==> src/rtl/mips_pkg.sv <==
// mips_pkg: shared load-type encodings, FIFO states and datapath defaults for the MEM/WB stage.
package mips_pkg;
    localparam int DATA_W_DEF = 32;
    localparam int ADDR_W_DEF = 5;

    typedef enum logic [1:0] {
        LD_WORD  = 2'b00,
        LD_BYTE  = 2'b01,
        LD_HALF  = 2'b10,
        LD_BYTEU = 2'b11
    } load_type_e;

    typedef enum logic [1:0] {
        EMPTY = 2'b00,
        ONE   = 2'b01,
        TWO   = 2'b10
    } wb_state_e;
endpackage

==> src/rtl/load_extend.sv <==
// load_extend: picks the loaded byte/halfword out of the memory word and extends it.
// Sub-word extraction only exists with WB_LOAD_EXT_EN defined; otherwise the word passes through.
module load_extend
    import mips_pkg::*;
#(
    parameter int DATA_W = DATA_W_DEF
) (
    input  logic [DATA_W-1:0] i_mem_data,
    input  logic [1:0]        i_load_type,
    input  logic [1:0]        i_byte_off,
    output logic [DATA_W-1:0] o_data
);
`ifdef WB_LOAD_EXT_EN
    logic [7:0]  w_byte;
    logic [15:0] w_half;
    // Little-endian: byte offset n selects bits [8n+7:8n]
    assign w_byte = i_mem_data[{i_byte_off, 3'b000} +: 8];
    assign w_half = i_byte_off[1] ? i_mem_data[31:16] : i_mem_data[15:0];
    assign o_data = (i_load_type == LD_BYTE)  ? {{(DATA_W-8){w_byte[7]}}, w_byte} :
                    (i_load_type == LD_HALF)  ? {{(DATA_W-16){w_half[15]}}, w_half} :
                    (i_load_type == LD_BYTEU) ? {{(DATA_W-8){1'b0}}, w_byte} :
                                                i_mem_data;
`else
    logic w_unused;
    assign w_unused = ^{i_load_type, i_byte_off};
    assign o_data   = i_mem_data;
`endif
endmodule

==> src/rtl/mem_wb_stage.sv <==
// mem_wb_stage: 2-entry write-back FIFO between MEM and the register-file write port.
// Load extension is enabled by defining WB_LOAD_EXT_EN.
module mem_wb_stage
    import mips_pkg::*;
#(
    parameter int DATA_W = DATA_W_DEF,
    parameter int ADDR_W = ADDR_W_DEF
) (
    input  logic              clk,
    input  logic              reset,
    input  logic              inValid,
    output logic              inReady,
    input  logic              inRegWrite,
    input  logic              inMemToReg,
    input  logic [DATA_W-1:0] inAluResult,
    input  logic [DATA_W-1:0] inMemData,
    input  logic [ADDR_W-1:0] inDestAddr,
    input  logic [1:0]        inLoadType,
    input  logic [1:0]        inByteOff,
    input  logic              rdReq,
    output logic              regWrite,
    output logic [DATA_W-1:0] write_back,
    output logic [ADDR_W-1:0] address1,
    output logic [15:0]       stallCount
);
    wb_state_e         r_state;
    logic [DATA_W-1:0] r_data0, r_data1;
    logic [ADDR_W-1:0] r_addr0, r_addr1;
    logic [DATA_W-1:0] w_ext, w_wdata;
    logic              w_push, w_pop;

    load_extend #(.DATA_W(DATA_W)) u_load_extend (
        .i_mem_data (inMemData),
        .i_load_type(inLoadType),
        .i_byte_off (inByteOff),
        .o_data     (w_ext)
    );

    assign w_wdata    = inMemToReg ? w_ext : inAluResult;
    assign inReady    = (r_state != TWO);
    // Non-writing entries are handshaken but never occupy a slot
    assign w_push     = inValid && inReady && inRegWrite && (inDestAddr != '0);
    assign regWrite   = (r_state != EMPTY) && !rdReq;
    assign w_pop      = regWrite;
    assign write_back = (r_state == EMPTY) ? '0 : r_data0;
    assign address1   = (r_state == EMPTY) ? '0 : r_addr0;

    always_ff @(posedge clk or posedge reset) begin
        if (reset) begin
            r_state    <= EMPTY;
            r_data0    <= '0;
            r_data1    <= '0;
            r_addr0    <= '0;
            r_addr1    <= '0;
            stallCount <= '0;
        end else begin
            if (r_state != EMPTY && rdReq && stallCount != 16'hFFFF)
                stallCount <= stallCount + 16'd1;
            case (r_state)
                EMPTY: begin
                    if (w_push) begin
                        r_data0 <= w_wdata;
                        r_addr0 <= inDestAddr;
                        r_state <= ONE;
                    end
                end
                ONE: begin
                    if (w_push && w_pop) begin
                        r_data0 <= w_wdata;
                        r_addr0 <= inDestAddr;
                    end else if (w_push) begin
                        r_data1 <= w_wdata;
                        r_addr1 <= inDestAddr;
                        r_state <= TWO;
                    end else if (w_pop) begin
                        r_state <= EMPTY;
                    end
                end
                TWO: begin
                    // Head is only replaced once it has been written out
                    if (w_pop) begin
                        r_data0 <= r_data1;
                        r_addr0 <= r_addr1;
                        r_state <= ONE;
                    end
                end
                default: r_state <= EMPTY;
            endcase
        end
    end
endmodule

==> config.mk <==
export PLATFORM = asap7
export DESIGN_NAME = mem_wb_stage
export DESIGN_NICKNAME = d
export VERILOG_FILES = /design/src/rtl/mips_pkg.sv /design/src/rtl/load_extend.sv /design/src/rtl/mem_wb_stage.sv
export SDC_FILE = /design/constraint.sdc
export NUM_CORES = 1
export LEC_CHECK = 0
export ABC_AREA = 1
export BUFFER_PORTS_ARGS = -buffer_cell BUFx2_ASAP7_75t_R
export CORE_ASPECT_RATIO = 2
export CORE_UTILIZATION = 51
export CORNER = BC
export CTS_BUF_LIST = BUFx2_ASAP7_75t_R BUFx4_ASAP7_75t_R BUFx8_ASAP7_75t_R
export DETAILED_ROUTE_END_ITERATION = 7
export PLACE_DENSITY_LB_ADDON = 0.05
export SLEW_MARGIN = 10
export SYNTH_ARGS = -nofsm -noshare
export SYNTH_HDL_FRONTEND = slang
export SYNTH_HIERARCHICAL = 1
export SYNTH_MINIMUM_KEEP_SIZE = 0
export SYNTH_SLANG_ARGS = --single-unit
==> constraint.sdc <==
# times in ps, capacitances in fF
create_clock -name clk -period 354 [get_ports clk]
set_input_delay 88.5 -clock clk [delete_from_list [all_inputs] [get_ports clk]]
set_output_delay 88.5 -clock clk [all_outputs]
set_load 1 [all_outputs]
Yosys cells after proc, flatten, opt, wreduce, memory -nomap -nowiden

Index checks and enable logic that the tools add are counted.

Output and inout bits: 55
Register bits: 92

Eq/ne operators: 9
Add/subtract/negate cells: 1
Reductions and logical operators: 15
Bitwise logic cells: 1
Muxes and demuxes: 17

Operator list:

| cell                                                | number |
|---|---|
| two-way mux 32 bit                                  | 5 |
| case mux 32 bit (3 select lines)                    | 1 |
| two-way mux 5 bit                                   | 4 |
| adder 16 x 1 -> 16 bit, second input constant       | 1 |
| != test 16 bit, second input constant               | 1 |
| case mux 5 bit (3 select lines)                     | 1 |
| two-way mux 2 bit                                   | 5 |
| != test 2 bit, second input constant                | 5 |
| AND reduction 4 bit                                 | 2 |
| logical AND 1 bit                                   | 7 |
| case mux 2 bit (3 select lines)                     | 1 |
| nonzero test 5 bit                                  | 1 |
| != test 3 bit, second input constant                | 1 |
| AND reduction 3 bit                                 | 1 |
| nonzero test 3 bit                                  | 1 |
| equality test 2 x 1 -> 1 bit, second input constant | 1 |
| equality test 2 bit, second input constant          | 1 |
| zero test 2 bit                                     | 1 |
| nonzero test 2 bit                                  | 1 |
| zero test 1 bit                                     | 1 |
| NOT 1 bit                                           | 1 |

Logic depth before layout (Yosys ltp)

Gate-level depths: netlist of the first run.

Depth in word-level cells: 7
Gate-level depth with buffers: 9
Gate-level depth less buffers: 8

Hierarchy

Netlist of the first run, hierarchy kept.

By module, submodules not included:

| module       | cells an instance | sequential area each (µm²) | area each (µm²) | instances |
|---|---|---|---|---|
| mem_wb_stage | 722               | 34.875                     | 95.776          | 1 |
| load_extend  | 32                | 0.000                      | 2.333           | 1 |

Least setup slack after synthesis of the first run

No wires, ideal clock.

Path kind: input to register
Start point: input inDestAddr[3]
End point: register r_addr0[4]
Path slack: 95.8 ps
Cell stages on the path: 7
Arrival time: 243.3 ps
Buffers on the path: 1
Setup time: 15.0 ps
Required time: 339.0 ps
Path through: INVx2 -> AND3x2 -> AOI211x1 -> NAND2x2 -> BUFx12f -> NAND3x2 -> NAND2x2

Cells in the longest elaborated chain, start to end: 5

RTL lines:

| element                                | line               | text |
|---|---|---|
| start: declaration                     | mem_wb_stage.sv:17 | `input logic [ADDR_W-1:0] inDestAddr,` |
| nonzero test 5 bit *                   | mem_wb_stage.sv:42 | `assign w_push = inValid && inReady && inRegWrite && (inDestAddr != '0);` |
| logical AND 1 bit *                    | mem_wb_stage.sv:42 |  |
| logical AND 1 bit                      | mem_wb_stage.sv:68 | `if (w_push && w_pop) begin` |
| != test 2 bit (no source line)         | --                 |  |
| AND reduction 4 bit (no source line) * | --                 |  |
| end signal: assignment                 | mem_wb_stage.sv:63 | `r_addr0 <= inDestAddr;` |
| end signal: assignment                 | mem_wb_stage.sv:70 | `r_addr0 <= inDestAddr;` |
| end signal: assignment                 | mem_wb_stage.sv:83 | `r_addr0 <= r_addr1;` |
| end: declaration                       | mem_wb_stage.sv:28 | `logic [ADDR_W-1:0] r_addr0, r_addr1;` |

Every way passes the cells marked *; elsewhere a longest branch is shown, timed or not.
A chain may end at the register's enable or synchronous reset.

Final worst setup path of the first run

Start point: register r_state[0]
End point: output write_back[14]

Cells in the longest elaborated chain, start to end: 2

RTL lines:

| element                  | line               | text |
|---|---|---|
| start: declaration       | mem_wb_stage.sv:26 | `wb_state_e r_state;` |
| start signal: assignment | mem_wb_stage.sv:50 | `r_state <= EMPTY;` |
| start signal: assignment | mem_wb_stage.sv:64 | `r_state <= ONE;` |
| start signal: assignment | mem_wb_stage.sv:74 | `r_state <= TWO;` |
| zero test 2 bit          | mem_wb_stage.sv:45 | `assign write_back = (r_state == EMPTY) ? '0 : r_data0;` |
| two-way mux 32 bit       | mem_wb_stage.sv:45 |  |
| end: declaration         | mem_wb_stage.sv:22 | `output logic [DATA_W-1:0] write_back,` |

Every way passes these cells.

==> results of run 1 <==
[critical path: cells and delay by family (launching register included)]
family | cells | cell delay (ps)
buf+inv | 2 | 48
flops | 1 | 56
simple gates | 2 | 66
[per-stage QoR]
| step | total power (uW) | utilization (%) | hold slack, ps |
|---|---|---|---|
| floorplan | 1890 | - | 39.5 |
| global placement | 2100 | 59.2 | 40.8 |
| detailed placement | 2120 | 59.2 | 41.5 |
| CTS | 2330 | 60.0 | 41.7 |
| global route | 2410 | 60.0 | 43.4 |
| finish | 2310 | 60.0 | 42.0 |
[layout make-up]
class | instances | area, um^2
Tap cell | 144 | 4.20
Sequential cell | 92 | 34.9
Multi-Input combinational cell | 454 | 51.3
Tie cell | 92 | 4.02
Fill cell | 1069 | 76.1
Timing Repair Buffer | 148 | 12.1
Clock inverter | 2 | 0.131
Inverter | 134 | 5.95
Clock buffer | 13 | 1.31
[registers in the layout (all words and copies together), names as in the netlist]
register    flops
r_data0        32
stallCount     16
r_addr0         5
r_addr1         5
r_state         2
r_data1        32
[report_power, final]
part	internal, uW	switching [uW]
Sequential	659	124
Combinational	545	765
Clock	86.6	128
[final timing paths]
kind | startpoint | to | slack [ps] | cells past startpoint
setup / recovery | r_state[0] | write_back[14] | 37 | 4
hold reg to reg | r_addr1[0] | r_addr1[0] | 42 | 1
setup reg to reg | r_state[0] | stallCount[5] | 85 | 6
hold / removal | r_addr1[0] | r_addr1[0] | 42 | 1
max in group asynchronous | reset | r_data0[28] | 220 | 3
min in group asynchronous | reset | r_data0[7] | 51 | 2
[cell families after synthesis]
| kind of cell | after synthesis | synth area share (%) |
|---|---|---|
| AO/OA/AOI/OAI | 167 | 17.8 |
| other | 1 | 0.0446 |
| buffers and inverters | 207 | 12.2 |
| XOR/XNOR | 12 | 1.96 |
| flip-flops | 92 | 35.5 |
| AND/OR/NAND/NOR | 275 | 32.5 |
[cell usage in the layout (no fill, tap or decap), drive strengths merged]
cell / count
OA21: 2
XOR2: 11
OR2: 1
XNOR2: 1
TIEHI: 92
AND3: 6
DFFASRHQN: 92
AO31: 1
AND4: 1
NAND3: 40
NOR2: 128
BUF: 161
AND2: 5
AOI21: 9
AO21: 76
INV: 136
NAND2: 91
AOI211: 2
OAI21: 77
NOR3: 3
[layer usage]
layer	track usage [%]	up-vias	wire length, um
M1	-	2511	-
M7	0	-	0
M3	21.3	270	1020
M2	16.8	3463	554
M5	2.96	0	74
M4	2.89	63	143
M6	0	0	0
==> qor.txt, run 1 <==
gr usage total: 9.12%
PwrDens: 20300 nW/um^2
CTS sink count: 92
sequential share of the synthesized area: 35.5%
peak supply drop: 5.18 mV
later-pin clock latency in the skew report: 49 ps
Layout Skew: 3.61 ps
Setup WS pre-CTS: 71.4 ps
WS Path Type: reg2out
post-route setup slack: 37.1 ps
dpl hpwl: 1420 um
ys flop type: DFFASRHQNx1
Setup Buffers After CTS: 0
FP Rows: 72
clock buffer count from CTS: 9
crit-path max cell delay: 56 ps
Post-Synthesis Cells: 754
CTS tree: built
Core ar.: 190 um^2
CP max stage cell: DFFASRHQNx1
Reg clk slew, reported paths: 21 ps
top-area cell type share of the netlist area: 35.5%
Worst setup SP type: flip-flop
Area growth syn-to-layout: 16.1%
grt ovf: 0
drt drc: 0
final hold violations: 0
synth unique cells: 27
synth top area cells: DFFASRHQNx1 36%, NOR2x1 11%, OAI21x1 9.2%
Post-CTS Hold Buffers: 0
nature of the critical path endpoint: output pin
DRT iter0 DRCs: 86
cell chain of the critical path: AND2x2, BUFx6f, NOR2x1, BUFx2
iteration count of the initial detailed-routing pass: 3
Mapped Area: 98.1 um^2
Post-Layout Cell Count: 1079
Async SR Flop Fraction: 100%
Initial Utilization: 51.6%
I/O Buffers: 129
Worst Path Max Fanout: 22
Pins Over Slew Limit: 0
RSZ-0062 raised after global routing: no
Die ar.: 255 um^2
diode count: 0
Final min period: 317 ps
worst hold path class: reg2reg
H-tree depth: 3
#FFs+latches synth: 92
Yosys top cell by area: DFFASRHQNx1
Clock Tree Buf Depth: 2
WL final: 1790 um
fraction of layout cells with a size suffix above 1: 25.0%
Ports: 134
final setup TNS: 0 ps
via count of the first global-routing pass: 6453
Ys Warns: 33
drt wl/cell: 1.66 um
DP Cell Count: 1064
Post-layout nets: 1010
Final ANT Viol Nets: 0
design area: 114 um^2
Die Wd: 11.8 um
vias after detailed routing: 6307
max frequency: 3160 MHz
Post-synth top cells: 130 x INVx1, 128 x NOR2x1, 92 x DFFASRHQNx1
die height: 21.6 um
most frequent cell after synthesis: INVx1
# setup viols final: 0
largest net degree at the start of global routing: 75
CP required: 266 ps
Via density: 5.85
slew margin rel.: 60.1%
LEAKAGE: 0.0567 uW
max-cap violation count: 0
status: finished, final reports clean
CP arrival: 228 ps
CTS resizes: 0
GPL Wtd Cong: 0.551
Worst-Margin Slew: 128 ps
first-pass GRT wire length: 3010 um
mean area per synthesized cell: 0.130 um^2
clock root buffer: BUFx4
period utilization: 89.5%
placed inst area: 112 um^2
(Power assumes the default switching activity.)
==> run 2, diff against run 1 <==
--- a/config.mk
+++ b/config.mk
@@ -13,9 +13,8 @@
 export CTS_BUF_LIST = BUFx2_ASAP7_75t_R BUFx4_ASAP7_75t_R BUFx8_ASAP7_75t_R
 export DETAILED_ROUTE_END_ITERATION = 7
 export PLACE_DENSITY_LB_ADDON = 0.05
+export SETUP_SLACK_MARGIN = 40.0
 export SLEW_MARGIN = 10
 export SYNTH_ARGS = -nofsm -noshare
 export SYNTH_HDL_FRONTEND = slang
-export SYNTH_HIERARCHICAL = 1
-export SYNTH_MINIMUM_KEEP_SIZE = 0
 export SYNTH_SLANG_ARGS = --single-unit
==> run 2 against run 1 <==
Effect of this change:
- die area decreased by 2.1%
- design area increased by 0.15%
- wire length increased by 3.2%
- combinational power about the same
- critical path depth unchanged
- setup slack improved by 19 ps
- highest routed layer unchanged
- maximum frequency increased by 6.5%
- sequential power about the same
- total power increased by 0.26%
- first-iteration DRC count decreased by 15%
- core utilization increased by 2.0 points
==> qor.txt, run 2 <==
status: finished, final reports clean
crit-path max cell delay: 57 ps
Die Wd: 11.7 um
# setup viols final: 0
Worst Hold Launch: r_addr1[0]
PwrDens: 20300 nW/um^2
RSZ-0062 raised after global routing: no
nature of the critical path endpoint: output pin
Multi-input gate area: 51.4 um^2
Final min period: 297 ps
top-area cell type share of the netlist area: 36.4%
Ports: 134
Via density: 5.81
Post-layout nets: 1014
Post-Layout Cell Count: 1081
later-pin clock latency in the skew report: 49 ps
hold path cells: 1
reg2reg path depth: 8
CTS tree: built
sw frac: 44.3%
synth top area cells: DFFASRHQNx1 36%, NOR2x1 12%, OAI21x1 9.4%
synth unique cells: 27
Core ar.: 184 um^2
via count of the first global-routing pass: 6498
Post-CTS Hold Buffers: 0
sequential fraction of design power: 33.9%
WHS Endpoint: r_addr1[0]
Setup Buffers After CTS: 0
Pint: 1290 uW
Die ar.: 250 um^2
drt wl/cell: 1.71 um
first-pass GRT wire length: 3060 um
diode count: 0
total power: 2310 uW
final setup TNS: 0 ps
dpl hpwl: 1460 um
DRT iter0 DRCs: 73
WS Path Type: reg2out
Post-synth top cells: 130 x INVx1, 128 x NOR2x1, 92 x DFFASRHQNx1
RR Startpoint: stallCount[0]
iteration count of the initial detailed-routing pass: 4
fraction of layout cells with a size suffix above 1: 25.3%
slew margin rel.: 54.6%
Ys Warns: 1
biggest registers after layout: r_data0: 32 flops, r_data1: 32 flops, stallCount: 16 flops
largest net degree at the start of global routing: 41
Mapped Area: 95.8 um^2
H-tree depth: 3
period utilization: 84.0%
Worst-Margin Slew: 145 ps
FF+latch area: 34.9 um^2
drt drc: 0
CP required: 266 ps
Pins Over Slew Limit: 0
Net Sw Power: 1020 uW
Setup WS pre-CTS: 50.5 ps
Layout Skew: 3.24 ps
final hold violations: 0
Worst setup SP type: flip-flop
clock buffer count from CTS: 9
worst reg-to-reg setup slack: 91 ps
max-cap violation count: 0
most frequent cells in the layout: 132 x BUFx2, 128 x INVx1, 128 x NOR2x1
Worst Path Max Fanout: 22
Final ANT Viol Nets: 0
peak supply drop: 6.13 mV
CP max stage cell: DFFASRHQNx1
LEAKAGE: 0.0568 uW
CP arrival: 209 ps
WL final: 1850 um
reg-to-reg endpoint: stallCount[8]
Area growth syn-to-layout: 19.1%
ys flop type: DFFASRHQNx1
I/O Buffers: 129
GPL Wtd Cong: 0.539
DP Cell Count: 1066
mean area per synthesized cell: 0.133 um^2
FP Rows: 71
CTS sink count: 92
power share of the combinational group: 56.8%
fill cell count: 1039
post-route setup slack: 56.6 ps
Clock Tree Buf Depth: 2
max frequency: 3360 MHz
grt ovf: 0
vias after detailed routing: 6284
worst hold path class: reg2reg
#FFs+latches synth: 92
cell chain of the critical path: AND2x4, BUFx6f, NOR2x1, BUFx2
Reg clk slew, reported paths: 19 ps
commonest non-fill, non-tap cell in the layout: BUFx2
Async SR Flop Fraction: 100%
gr usage total: 9.46%
clock root buffer: BUFx4
most frequent cell after synthesis: INVx1
Initial Utilization: 52.0%
power share of the clock group: 9.3%
sequential share of the synthesized area: 36.4%
Yosys top cell by area: DFFASRHQNx1
die height: 21.4 um
Post-Synthesis Cells: 722
## run 2: layout make-up
cell class                      instances  share of cell area, %
Sequential cell                        92                   30.6
Tap cell                              142                   3.63
Clock buffer                           13                   1.15
Tie cell                               92                   3.53
Clock inverter                          2                  0.115
Inverter                              134                   5.21
Multi-Input combinational cell        454                   45.0
Timing Repair Buffer                  152                   10.8
## run 2: power by group through the flow
stage / sequential [uW] / combinational [uW] / clock, uW
global placement: 793 / 1300 / 0
global route: 795 / 1380 / 229
CTS: 786 / 1330 / 218
detailed placement: 798 / 1320 / 0
floorplan: 783 / 1100 / 0
finish: 784 / 1320 / 215
## run 2: layer usage
layer  vias up  GRT usage, %  wire, um
M1        2520             -         -
M2        3438          16.8       557
M3         259          22.5      1080
M4          67          2.89       143
M5           0          3.17        67
M6           0             0         0
M7           -             0         0
## run 2: what timing repair did
| item | CTS | global route |
|---|---|---|
| resized for setup | 1 | 0 |
| endpoints found under the hold margin | 0 | 0 |
| setup endpoints to repair | 16 | 0 |
## run 2: worst max-delay path by stage
stage	startpoint	endpoint	slack, ps
after floorplan	inDestAddr[3]	r_addr0[4]	96
after global routing	r_state[0]	write_back[16]	50
after detailed placement	inDestAddr[3]	r_data1[20]	50
final	r_state[0]	write_back[16]	57
after CTS	r_state[0]	write_back[15]	57
after global placement	inDestAddr[3]	r_data1[23]	52
## run 2: cell families after synthesis
family | share of synthesized area [%]
compound gates | 18.2
xor+xnor | 2.01
buf+inv | 10.0
flops | 36.4
other cells | 0.0457
simple gates | 33.3
## run 2: critical path, delay by kind of cell, from the launching register on
kind          cells  cell delay (ps)
flops             1               57
simple gates      2               50
buf+inv           2               46
## run 2: metrics by stage
| step | area (um^2) | hold WS [ps] | util (%) |
|---|---|---|---|
| after global routing | 114 | 43.4 | 61.9 |
| final | 114 | 41.7 | 61.9 |
| after CTS | 114 | 41.2 | 61.9 |
| after global placement | 113 | 40.6 | 61.1 |
| after detailed placement | 113 | 41.1 | 61.1 |
| after floorplan | 99.8 | 39.5 | - |
==> run 3, diff against run 2 <==
--- a/config.mk
+++ b/config.mk
@@ -5,7 +5,7 @@
 export SDC_FILE = /design/constraint.sdc
 export NUM_CORES = 1
 export LEC_CHECK = 0
-export ABC_AREA = 1
+export ABC_AREA = 0
 export BUFFER_PORTS_ARGS = -buffer_cell BUFx2_ASAP7_75t_R
 export CORE_ASPECT_RATIO = 2
 export CORE_UTILIZATION = 51
==> constraint.sdc (replaced) <==
# times in ps, capacitances in fF
create_clock -name clk -period 260 [get_ports clk]
set_input_delay 65 -clock clk [delete_from_list [all_inputs] [get_ports clk]]
set_output_delay 65 -clock clk [all_outputs]
set_load 1 [all_outputs]
==> run 3 against run 2 <==
Effect of this change:
- non-clock buffer count is 19 higher
- critical path depth stayed put
- first-iteration DRC count is 110% higher
- total power is 18% lower
- synthesized area is 16% lower
- critical endpoint is now write_back[4]
==> qor.txt, run 3 <==
commonest non-fill, non-tap cell in the layout: BUFx2
synth unique cells: 26
later-pin clock latency in the skew report: 50 ps
biggest registers after layout: r_data0: 32 flops, r_data1: 32 flops, stallCount: 16 flops
vias after detailed routing: 6292
Worst-Margin Slew: 188 ps
Yosys top cell by area: DFFASRHQNx1
WS Path Type: reg2out
CTS sink count: 92
largest net degree at the start of global routing: 93
slew margin rel.: 41.2%
clock buffer count from CTS: 9
CP required: 195 ps
Area growth syn-to-layout: 26.4%
worst hold path class: in2async
I/O Buffers: 129
CTS tree: built
status: finished, final reports clean
Post-layout nets: 897
nature of the critical path endpoint: output pin
Final ANT Viol Nets: 0
Worst setup SP type: flip-flop
Clock Tree Buf Depth: 2
GPL Wtd Cong: 0.558
Reg clk slew, reported paths: 20 ps
gr usage total: 10.7%
Final min period: 240 ps
synth top area cells: DFFASRHQNx1 43%, AOI21x1 9.7%, OA211x2 6.0%
# setup viols final: 0
iteration count of the initial detailed-routing pass: 3
top-area cell type share of the netlist area: 43.4%
H-tree depth: 3
grt ovf: 0
Pins Over Slew Limit: 0
mean area per synthesized cell: 0.135 um^2
reg2reg path depth: 8
clock root buffer: BUFx4
Mapped Area: 80.3 um^2
max frequency: 4160 MHz
sequential share of the synthesized area: 43.4%
Layout Skew: 3.84 ps
die height: 19.7 um
Die ar.: 215 um^2
most frequent cell after synthesis: DFFASRHQNx1
Ports: 134
period utilization: 92.4%
fraction of layout cells with a size suffix above 1: 41.2%
max-cap violation count: 0
RSZ-0062 raised after global routing: yes
adder and majority cell fraction of the synthesized area: 0%
final hold violations: 0
final setup TNS: 0 ps
peak supply drop: 5.14 mV
drt drc: 0
FP Rows: 65
first-pass GRT wire length: 2940 um
PwrDens: 18800 nW/um^2
Post-Synthesis Cells: 593
Core ar.: 154 um^2
complex-gate fraction of the synthesized area: 26.3%
Initial Utilization: 52.0%
WL final: 1870 um
LEAKAGE: 0.0532 uW
placed inst area: 96.1 um^2
#FFs+latches synth: 92
post-synthesis simple-gate area fraction: 20.2%
Post-synth top cells: 92 x DFFASRHQNx1, 67 x AOI21x1, 64 x INVx1
dpl hpwl: 1270 um
Post-CTS Hold Buffers: 0
DRT iter0 DRCs: 155
post-synthesis xor/xnor area fraction: 1.82%
Ys Warns: 1
largest family of logic cells by synthesized area: compound AO/OA/AOI/OAI gates
Via density: 6.61
via count of the first global-routing pass: 6067
design area: 102 um^2
Worst Path Max Fanout: 6
Die Wd: 10.9 um
drt wl/cell: 1.97 um
most frequent cells in the layout: 115 x BUFx2, 92 x DFFASRHQNx1, 92 x TIEHIx1
Async SR Flop Fraction: 100%
CP arrival: 175 ps
diode count: 0
ys flop type: DFFASRHQNx1
-- run 3: cell count changes after synthesis, sizes merged, moves of 11 or more --
cell	delta
NOR2	-91
OAI21	-75
INV	-70
AOI21	+58
NAND2	-55
OA211	+41
NAND3	-40
OA21	+38
AND2	+36
AND3	+31
AO21	-30
XOR2	-11
-- run 3: critical path, cell delays in order (launching register included) --
cell	delay (ps)
DFFASRHQNx1	53
AND2x6	28
BUFx12f	16
NOR2x1	8
BUFx2	14
-- run 3: through the flow --
stage	total power, uW	std cells	utilization, %	hold WS, ps	setup WS [ps]
after floorplan	1380	684	-	37.2	57.8
after global placement	1540	915	62.2	38.5	33.1
after detailed placement	1550	915	62.2	38.7	31.3
after CTS	1900	947	65.3	30.2	19.7
after global routing	1960	952	65.7	26.3	12.9
final	1910	952	65.7	28.3	19.8
-- run 3: per-layer routing --
layer	part of all wire, %	track usage, %	up-vias	wire length [um]
M2	30	19.9	3432	569
M4	8.0	2.45	84	149
M7	0	0	-	0
M3	57	25.3	426	1060
M5	4.9	3.84	0	92
M6	0	0	0	0
M1	-	-	2350	-
-- run 3: area by class of cell --
class,count,area (um^2)
clock buffer,11,1.17
timing repair buffer,171,14.9
sequential,92,34.9
tie,92,4.02
multi-input combinational,388,39.6
tap,130,3.79
inverter,64,2.86
fill,882,53.0
clock inverter,4,0.306
-- run 3: cell families (layout without fill, tap and decap cells) --
group,after synthesis,count (layout)
buffers and inverters,113,250
flip-flops,92,92
other,1,92
XOR/XNOR,9,9
AO/OA/AOI/OAI,197,197
AND/OR/NAND/NOR,181,182
-- run 3: what timing repair did --
item	4_1_cts	5_1_grt
endpoints found under the setup margin	63	105
gates cloned	6	1
pin swaps	9	4
endpoints found under the hold margin	0	0
setup buffers	11	4
resized for setup	52	5
-- run 3: path summary, 6_finish.rpt --
path	endpoint	start	slack, ps
worst max-delay path	write_back[4]	r_state[1]	20
worst min-delay path	r_data0[21]	reset	28
worst max register to register	r_data1[20]	r_state[0]	36
worst min register to register	r_data1[14]	r_data1[14]	39
max in group asynchronous	r_data1[6]	reset	169
min in group clk	r_addr1[1]	inDestAddr[1]	32
-- run 3: power breakdown --
part           internal (uW)  switching (uW)
combinational            394             335
sequential               741             140
clock                    114             182
total                   1250             657
